File: config.mk
export PLATFORM = asap7
export DESIGN_NAME = cpu_step_controller
export DESIGN_NICKNAME = d
export VERILOG_FILES = /design/src/rtl/cpu_step_controller.sv
export SDC_FILE = /design/constraint.sdc
export NUM_CORES = 1
export LEC_CHECK = 0
export ABC_CLOCK_PERIOD_IN_PS = 420
export BUFFER_PORTS_ARGS = -buffer_cell BUFx2_ASAP7_75t_R
export CORE_ASPECT_RATIO = 0.75
export CORE_MARGIN = 2
export CORE_UTILIZATION = 45
export CORNER = BC
export CTS_CLUSTER_SIZE = 12
export DETAILED_ROUTE_END_ITERATION = 7
export GPL_TIMING_DRIVEN = 0
export HOLD_SLACK_MARGIN = 12.0
export PLACE_DENSITY = 0.68
export REMOVE_ABC_BUFFERS = 1
export SLEW_MARGIN = 20
export SYNTH_ARGS = -nofsm -noshare
export SYNTH_HDL_FRONTEND = slang
export SYNTH_SLANG_ARGS = --single-unit
File: constraint.sdc
# times in ps, capacitances in fF
create_clock -name clk -period 420 [get_ports clk]
set_input_delay 63 -clock clk [delete_from_list [all_inputs] [get_ports clk]]
set_output_delay 63 -clock clk [all_outputs]
set_load 3 [all_outputs]
File: src/rtl/cpu_step_controller.sv
// cpu_step_controller: run-control for the ARMv4 core (reset sequencing, clock-enable gating, stepping, cycle count)
// Ports:
//   clk, rst              system clock (rising edge), asynchronous active-high reset
//   cmd_valid/cmd_ready   command handshake; accepted on an edge where both are high
//   cmd_op, cmd_count     00 HALT, 01 STEP (cmd_count cycles), 10 RUN, 11 RESET_CORE
//   core_en, core_rst     clock enable and active-high reset driven to the processor
//   busy, done            stepping/running; one-cycle pulse when a step finishes or is halted
//   cmd_err               sticky: STEP/RUN offered while busy
//   remaining             steps left including the current cycle
//   cycle_count           saturating count of cycles with core_en high
module cpu_step_controller #(
    parameter int CNT_W    = 16,
    parameter int CYC_W    = 32,
    parameter int RST_HOLD = 4
) (
    input  logic             clk,
    input  logic             rst,
    input  logic             cmd_valid,
    output logic             cmd_ready,
    input  logic [1:0]       cmd_op,
    input  logic [CNT_W-1:0] cmd_count,
    output logic             core_en,
    output logic             core_rst,
    output logic             busy,
    output logic             done,
    output logic             cmd_err,
    output logic [CNT_W-1:0] remaining,
    output logic [CYC_W-1:0] cycle_count
);
    localparam int HW = RST_HOLD > 0 ? $clog2(RST_HOLD + 1) : 1;
    localparam logic [1:0] OP_HALT  = 2'b00;
    localparam logic [1:0] OP_STEP  = 2'b01;
    localparam logic [1:0] OP_RUN   = 2'b10;
    localparam logic [1:0] OP_RESET = 2'b11;

    typedef enum logic [1:0] {RST_HOLD_S, HALT_S, STEP_S, RUN_S} state_t;

    state_t           state;
    logic [HW-1:0]    hold;
    logic             accept;
    logic [CYC_W-1:0] cyc_inc;

    assign cmd_ready = state != RST_HOLD_S;
    // core_en is high exactly while in STEP_S or RUN_S
    assign busy      = core_en;
    assign accept    = cmd_valid & cmd_ready;
    assign cyc_inc   = &cycle_count ? cycle_count : cycle_count + CYC_W'(1);

    always_ff @(posedge clk or posedge rst) begin
        if (rst) begin
            state       <= RST_HOLD_S;
            hold        <= HW'(RST_HOLD);
            core_rst    <= 1'b1;
            core_en     <= 1'b0;
            done        <= 1'b0;
            cmd_err     <= 1'b0;
            remaining   <= '0;
            cycle_count <= '0;
        end else begin
            done <= 1'b0;
            case (state)
                RST_HOLD_S: begin
                    if (hold == '0) begin
                        core_rst <= 1'b0;
                        state    <= HALT_S;
                    end else begin
                        hold <= hold - HW'(1);
                    end
                end
                HALT_S: begin
                    if (accept) begin
                        case (cmd_op)
                            OP_STEP: begin
                                if (cmd_count != '0) begin
                                    core_en   <= 1'b1;
                                    remaining <= cmd_count;
                                    state     <= STEP_S;
                                end else begin
                                    done <= 1'b1;
                                end
                            end
                            OP_RUN: begin
                                core_en <= 1'b1;
                                state   <= RUN_S;
                            end
                            OP_RESET: begin
                                core_rst    <= 1'b1;
                                hold        <= HW'(RST_HOLD);
                                cycle_count <= '0;
                                state       <= RST_HOLD_S;
                            end
                            default: ;
                        endcase
                    end
                end
                default: begin
                    // every edge spent in STEP_S/RUN_S is an enabled cycle, including a HALT edge
                    cycle_count <= cyc_inc;
                    if (accept && cmd_op == OP_HALT) begin
                        core_en   <= 1'b0;
                        remaining <= '0;
                        done      <= 1'b1;
                        state     <= HALT_S;
                    end else if (accept && cmd_op == OP_RESET) begin
                        core_en     <= 1'b0;
                        remaining   <= '0;
                        core_rst    <= 1'b1;
                        hold        <= HW'(RST_HOLD);
                        cycle_count <= '0;
                        state       <= RST_HOLD_S;
                    end else begin
                        if (accept) cmd_err <= 1'b1;
                        if (state == STEP_S) begin
                            remaining <= remaining - CNT_W'(1);
                            if (remaining == CNT_W'(1)) begin
                                core_en <= 1'b0;
                                done    <= 1'b1;
                                state   <= HALT_S;
                            end
                        end
                    end
                end
            endcase
        end
    end
endmodule

==> impl_metrics.toml, run 1 <==
[worst_setup_path]
critPathTopFamily = "compound AO/OA/AOI/OAI gates"
critPathCaptureType = "register"
path_cells = "INVx1, OA211x2, AOI21x1, AND2x2, AO221x1"
reg2reg_depth = 5
path_depth = 5
arrival_ps = 371
slowest_delay_ps = 111
crit_buf_inv = 1
critPathSlowestCell = "DFFASRHQNx1"
worstSetupStartpointType = "register"
cp_max_fo = 29
r2r-start = "state[1]"
worst_ep_required_time_ps = 452
r2r_slack_ps = 80
critical_path_class = "reg -> reg"
regToRegEndpoint = "remaining[7]"

[clock_tree]
cts_max_level = 3
cts_root_buf = "BUFx4"
clock_sinks = 57
cts_made_buffers = 9
ctsHoldBuffers = 0
postCtsResizedCells = 0
clk_path_buf_depth = 2
clk_latency_ps = 46
cts_tree = "built"
postCtsSetupRepairBufs = 0
cts.clk_slew.worst_paths_ps = 14

[final_layout]
fin_util_pct = 55.5
layout_common_cells = "BUFx2 (74), INVx1 (60), DFFASRHQNx1 (57), TIEHIx1 (57)"
area.growth.synth_to_final_pct = 18.9
drive_above_1_share_pct = 27.0
layoutNonFillerInstCount = 591
nets = 539
final_common_cell = "BUFx2"
diodes = 0

[drt]
drt_iter0_drc = 133
via_per_inst = 7.52
ant_nets = 0
firstDrtPassIters = 4
vias = 4445
post-route-drc-count = 0
wirelength_um = 1330
wl_per_cell_um = 2.24

[worst_hold_path]
hold_class = "in -> reg"
hp-start = "cmd_count[1]"
min_to = "remaining[1]"
whs_path_depth = 3

[timing]
fin_tns_setup_ps = 0
timing.final.crit_share_pct = 80.9
max_freq_mhz = 2940
slew_viol_final = 0
tightest_slew_ps = 172
fin_skew_ps = 3.22
final-hold-violation-count = 0
setup_viol = 0
slew-limit-headroom_pct = 46.2
period_needed_ps = 340
setup_slack_ps = 80.3
rsz0062_at_grt = "no"

[floorplanning]
num_io_pins = 75
die_x_um = 16.6
die_area_um2 = 224
die_h_um = 13.5
core.rowCount = 34
start_util_pct = 46.7
fp.coreArea_um2 = 115

[grt]
track_usage_pct = 7.08
grt_pass1_vias = 3932
overflow = 0
grt_start_max_net_pins = 34
grt_pass1_wl_um = 2070

[yosys]
syn_area_um2 = 53.7
syn_avg_cell_area_um2 = 0.134
yosysWarnings = 1
syn_inst = 402
synth_cell_types = 33
ys_seq_area_share_pct = 40.2
ys_ff_latch = 57

[run]
maxCapViolCount = 0

[placed_design]
hpwl_um = 978
numPortBuffers = 74
dp.cells = 575
post-place-ws_ps = 85.6
place_congestion = 0.570

[pwr]
power.leakage_uw = 0.0313
cellPowerDensity_nw_per_um2 = 15200
vdd_drop_max_v = 0.00340

[run_status]
outcome = "finished clean"
[per-layer routing]
layer | up-vias | track usage (%) | wire, um
M1 | 1637 | - | -
M2 | 2387 | 16.5 | 508
M3 | 346 | 13.0 | 603
M4 | 73 | 2.51 | 142
M5 | 2 | 2.61 | 72
M6 | 0 | 0 | 0
M7 | - | 0 | 0
[worst reg2reg max path, delay by kind of cell, from the launching register on]
family          cells  stage delay, ps
buf+inv             1              64
compound gates      3             122
flops               1             111
simple gates        1              30
[per-stage QoR]
step	total power (uW)	instance area (um2)	hold WS (ps)
final	969	63.9	30.9
after detailed placement	782	61.9	37.3
after global placement	777	61.6	37.2
after floorplan	672	54.2	35.9
after global routing	1010	63.9	28.5
after CTS	970	63.9	29.5
[cells in the mapped netlist (all sizes together)]
cell type | count | area share [%]
AND2 | 11 | 1.8
AND3 | 15 | 2.4
AND4 | 9 | 1.7
AND5 | 2 | 0.43
AO21 | 23 | 3.7
AO221 | 2 | 0.54
AO32 | 33 | 7.2
AOI21 | 6 | 1.3
AOI211 | 4 | 1.3
AOI22 | 2 | 0.54
BUF | 26 | 3.7
DFFASRHQN | 57 | 40
INV | 61 | 5.0
NAND2 | 19 | 3.1
NAND3 | 2 | 0.60
NOR2 | 14 | 2.3
NOR3 | 7 | 2.1
OA21 | 4 | 0.76
OA211 | 17 | 3.7
OAI21 | 5 | 1.1
OAI22 | 4 | 1.1
OR2 | 7 | 1.2
OR3 | 33 | 5.4
OR4 | 15 | 2.8
OR5 | 12 | 2.6
TIEHI | 1 | 0.081
XNOR2 | 10 | 3.0
XOR2 | 1 | 0.30
[power breakdown]
group / switching (uW) / internal [uW] / leakage [uW]
Combinational: 268 / 219 / 0.0236
Sequential: 71.3 / 223 / 0.00610
Clock: 80.5 / 108 / 0.00161
[flip-flops by register name (all words and copies together) (netlist names)]
signal,flops
cmd_err,1
busy,1
core_rst,1
done,1
hold,3
remaining,16
cycle_count,32
state,2
[layout make-up]
class                      instances  area (um2)
inverter                          61        2.68
tap                               68        1.98
clock buffer                      13        1.74
fill                             637        51.1
sequential                        57        21.6
clock inverter                     3       0.233
multi-input combinational        257        27.4
tie                               57        2.49
timing repair buffer              75        5.72
[worst max path at each step]
stage	from	to
finish	state[1]	remaining[7]
global route	state[1]	remaining[7]
CTS	state[1]	remaining[7]
detailed placement	state[1]	remaining[7]
global placement	state[1]	remaining[7]
floorplan	state[1]	remaining[7]
[cell families after synthesis]
kind of cell | share of synthesized area [%]
AO/OA/AOI/OAI | 21.2
XOR/XNOR | 3.34
buffers and inverters | 8.66
flip-flops | 40.2
other | 0.0814
AND/OR/NAND/NOR | 26.5
Note: power is estimated with default switching activity, not from simulation.
==> run 2, diff against run 1 <==
ABC_CLOCK_PERIOD_IN_PS = 350   (was 420)
clock period = 350 ps   (was 420 ps; I/O delays follow)
==> impl_metrics.toml, run 2 (synthesis results as in run 1) <==
[run_status]
outcome = "finished clean"

[timing]
fin_skew_ps = 3.00
final-hold-violation-count = 0
slew_viol_final = 0
slew-limit-headroom_pct = 50.9
max_freq_mhz = 3400
tightest_slew_ps = 157
timing.final.crit_share_pct = 84.1
setup_slack_ps = 55.7
setup_viol = 0
fin_tns_setup_ps = 0
period_needed_ps = 294
rsz0062_at_grt = "no"

[grt]
overflow = 0
grt_pass1_vias = 3932
track_usage_pct = 7.08
grt_start_max_net_pins = 34
grt_pass1_wl_um = 2070

[drt]
ant_nets = 0
post-route-drc-count = 0
wirelength_um = 1340
firstDrtPassIters = 3
via_per_inst = 7.62
vias = 4512
drt_iter0_drc = 123
wl_per_cell_um = 2.27

[worst_hold_path]
whs_path_depth = 3
hold_class = "in -> reg"
hp-start = "cmd_count[1]"
min_to = "remaining[1]"

[worst_setup_path]
arrival_ps = 326
r2r_slack_ps = 56
worst_ep_required_time_ps = 382
reg2reg_depth = 5
r2r-start = "state[1]"
path_cells = "INVx1, OA211x2, AOI21x1, AND2x2, AO221x1"
regToRegEndpoint = "remaining[7]"
worstSetupStartpointType = "register"
cp_max_fo = 18
critPathTopFamily = "compound AO/OA/AOI/OAI gates"
critical_path_class = "reg -> reg"
critPathCaptureType = "register"
critPathSlowestCell = "DFFASRHQNx1"
slowest_delay_ps = 82
crit_buf_inv = 1

[floorplanning]
core.rowCount = 34
fp.coreArea_um2 = 115
die_area_um2 = 224
die_x_um = 16.6
die_h_um = 13.5
num_io_pins = 75
start_util_pct = 46.7

[clock_tree]
ctsHoldBuffers = 0
cts_made_buffers = 9
clk_latency_ps = 46
cts_tree = "built"
clk_path_buf_depth = 2
clock_sinks = 57
cts.clk_slew.worst_paths_ps = 14
postCtsResizedCells = 0
cts_max_level = 3
postCtsSetupRepairBufs = 0
cts_root_buf = "BUFx4"

[final_layout]
largest_reg_flops = 32
regArea_um2 = 21.6
multi_input_area_um2 = 27.4
layout_common_cells = "BUFx2 (74), INVx1 (60), DFFASRHQNx1 (57), TIEHIx1 (57)"
diodes = 0
fill_cells = 636
fin_util_pct = 55.7
layoutNonFillerInstCount = 592
reg_top3 = "cycle_count (32), remaining (16), hold (3)"
area.growth.synth_to_final_pct = 19.2
nets = 540
final_common_cell = "BUFx2"
regMostFlops = "cycle_count"
drive_above_1_share_pct = 27.1

[pwr]
cellPowerDensity_nw_per_um2 = 18300
power_frac_clock_pct = 19.4
switchingPower_uw = 506
p_seq_share_pct = 29.4
swShare_pct = 43.3
power.leakage_uw = 0.0314
vdd_drop_max_v = 0.00408
comb_power_share_pct = 51.2
p_int_uw = 663

[run]
maxCapViolCount = 0

[placed_design]
post-place-ws_ps = 15.6
hpwl_um = 978
numPortBuffers = 74
dp.cells = 575
place_congestion = 0.570
[run 2: changes by cell type in the layout (fill, tap and decap cells not counted)]
cell    change
BUFx6f      +1
[run 2: stage by stage]
stage | hold slack [ps] | power, uW | cell area, um2
final | 20.1 | 1170 | 64.0
after global routing | 18.0 | 1210 | 64.0
after CTS | 19.0 | 1160 | 63.9
after detailed placement | 37.3 | 938 | 61.9
after global placement | 37.2 | 932 | 61.6
after floorplan | 35.9 | 806 | 54.2
[run 2: worst max-delay path by stage]
stage / start / to / slack [ps] / cells past startpoint
6_report: state[1] / remaining[7] / 56 / 5
5_1_grt: state[1] / remaining[7] / 47 / 5
4_1_cts: state[1] / remaining[7] / 12 / 5
3_5_place_dp: state[1] / remaining[7] / 16 / 5
3_3_place_gp: state[1] / remaining[7] / 18 / 5
2_1_floorplan: state[1] / remaining[7] / 65 / 5
[run 2: power groups by stage]
stage	combinational (uW)	clock [uW]	sequential (uW)
6_report	599	227	343
2_1_floorplan	463	0	344
4_1_cts	584	229	351
3_5_place_dp	582	0	356
5_1_grt	628	238	348
3_3_place_gp	576	0	356
[run 2: final cells by class]
type                    count  area share (%)
clock buffers              13            2.71
repair buffers             76            9.16
multi-input cells         257            42.8
flip-flops and latches     57            33.8
inverters                  61            4.19
well taps                  68            3.10
clock inverters             3           0.364
tie cells                  57            3.89
[run 2: worst register-to-register path, stage delays in order (launching register included)]
cell and delay (ps):
DFFASRHQNx1 82, INVx1 51, OA211x2 54, AOI21x1 45, AND2x2 29, AO221x1 19
[run 2: layer usage]
metal  GRT usage, %  up-vias  routed length, um
M1                -     1639                  -
M2             16.5     2447                515
M3             13.0      355                609
M4             2.51       69                146
M5             2.61        2                 70
M6                0        0                  0
M7                0        -                  0
==> run 3, diff against run 2 <==
ABC_CLOCK_PERIOD_IN_PS = 290   (was 350)
clock period = 290 ps   (was 350 ps; I/O delays follow)
==> impl_metrics.toml, run 3 (synthesis results as in run 1) <==
[run_status]
outcome = "finished clean"

[pwr]
power.leakage_uw = 0.0315
vdd_drop_max_v = 0.00512
p_total_uw = 1410
cellPowerDensity_nw_per_um2 = 22000

[worst_setup_path]
critical_path_class = "reg -> reg"
arrival_ps = 311
crit_buf_inv = 0
path_depth = 5
critPathSlowestCell = "DFFASRHQNx1"
path_cells = "OR5x1, OR5x2, NOR3x1, OR5x1, AND3x1"
critPathTopFamily = "simple AND/OR/NAND/NOR gates"
slowest_delay_ps = 58
reg2reg_depth = 5
worstSetupStartpointType = "register"
worst_ep_required_time_ps = 323
critPathMostFrequentCell = "OR5x1"
cp_max_fo = 16
critPathCaptureType = "register"

[worst_hold_path]
hold_class = "in -> reg"
whs_path_depth = 3

[final_layout]
multi_input_area_um2 = 27.4
area.growth.synth_to_final_pct = 19.5
diodes = 0
layout_common_cells = "BUFx2 (75), INVx1 (60), DFFASRHQNx1 (57), TIEHIx1 (57)"
layoutNonFillerInstCount = 594
drive_above_1_share_pct = 27.4
largest_reg_flops = 32
fill_cells = 638
regMostFlops = "cycle_count"
reg_top3 = "cycle_count (32), remaining (16), hold (3)"
fin_util_pct = 55.8
nets = 542
final_common_cell = "BUFx2"
regArea_um2 = 21.6

[clock_tree]
clk_path_buf_depth = 2
clock_sinks = 57
cts_root_buf = "BUFx4"
cts_tree = "built"
clk_latency_ps = 47
cts.clk_slew.worst_paths_ps = 16
postCtsResizedCells = 0
cts_made_buffers = 9
cts_max_level = 3

[timing]
timing.final.crit_share_pct = 96.1
rsz0062_at_grt = "no"
fin_tns_setup_ps = 0
final-hold-violation-count = 0
max_freq_mhz = 3590
fin_skew_ps = 3.23
slew-limit-headroom_pct = 50.6
period_needed_ps = 279
whs_ps = 13.4
slew_viol_final = 0
setup_viol = 0
tightest_slew_ps = 158

[drt]
drt_iter0_drc = 114
wl_per_cell_um = 2.27
via_per_inst = 7.64
ant_nets = 0
firstDrtPassIters = 4
vias = 4536
wirelength_um = 1350
post-route-drc-count = 0

[grt]
grt_pass1_vias = 3963
grt_pass1_wl_um = 2100
overflow = 0
grt_start_max_net_pins = 34
track_usage_pct = 7.19

[placed_design]
dp.cells = 575
hpwl_um = 978
place_congestion = 0.570
numPortBuffers = 74

[floorplanning]
fp.coreArea_um2 = 115
die_area_um2 = 224
num_io_pins = 75
die_x_um = 16.6
die_h_um = 13.5
start_util_pct = 46.7
core.rowCount = 34

[run]
maxCapViolCount = 0
## run 3: stage by stage
stage / instance area (um2) / setup slack [ps]
floorplan: 54.2 / 4.76
global placement: 61.6 / -42.2
detailed placement: 61.9 / -44.4
CTS: 64.2 / 16.0
global route: 64.2 / 6.24
finish: 64.2 / 11.2
## run 3: repair_timing
item,in CTS,in global routing
endpoints found under the setup margin,21,0
setup buffers,2,0
hold endpoints to repair,1,0
hold buffers,1,0
## run 3: final timing paths
path                                start         endpoint  slack, ps
setup / recovery           cycle_count[4]  cycle_count[17]         11
hold / removal              cmd_count[13]    remaining[13]         13
setup reg to reg           cycle_count[4]  cycle_count[17]         11
hold reg to reg                   hold[1]          hold[1]         38
max in group asynchronous             rst         core_rst        196
min in group asynchronous             rst   cycle_count[2]         14
## run 3: power by group
part | internal (uW) | total (uW) | switching [uW]
Clock | 156 | 274 | 117
Sequential | 323 | 401 | 78.1
Combinational | 323 | 740 | 417
## run 3: layout make-up
type,instances,share of cell area [%]
Clock inverter,3,0.363
Multi-Input combinational cell,257,42.7
Inverter,61,4.18
Tie cell,57,3.88
Timing Repair Buffer,78,9.38
Clock buffer,13,2.70
Tap cell,68,3.09
Sequential cell,57,33.7
## run 3: routing by layer
metal / track usage (%) / routed length, um / vias up / part of all wire (%)
M7: 0 / 0 / - / 0
M6: 0 / 0 / 0 / 0
M5: 2.72 / 74 / 2 / 5.5
M4: 2.53 / 149 / 78 / 11
M3: 13.1 / 609 / 357 / 45
M2: 16.8 / 516 / 2457 / 38
M1: - / - / 1642 / -
## run 3: worst register-to-register path: cells and delay by family, from the launching register on
kind / cells / stage delay [ps]
and+or+nand+nor: 5 / 207
DFF: 1 / 58
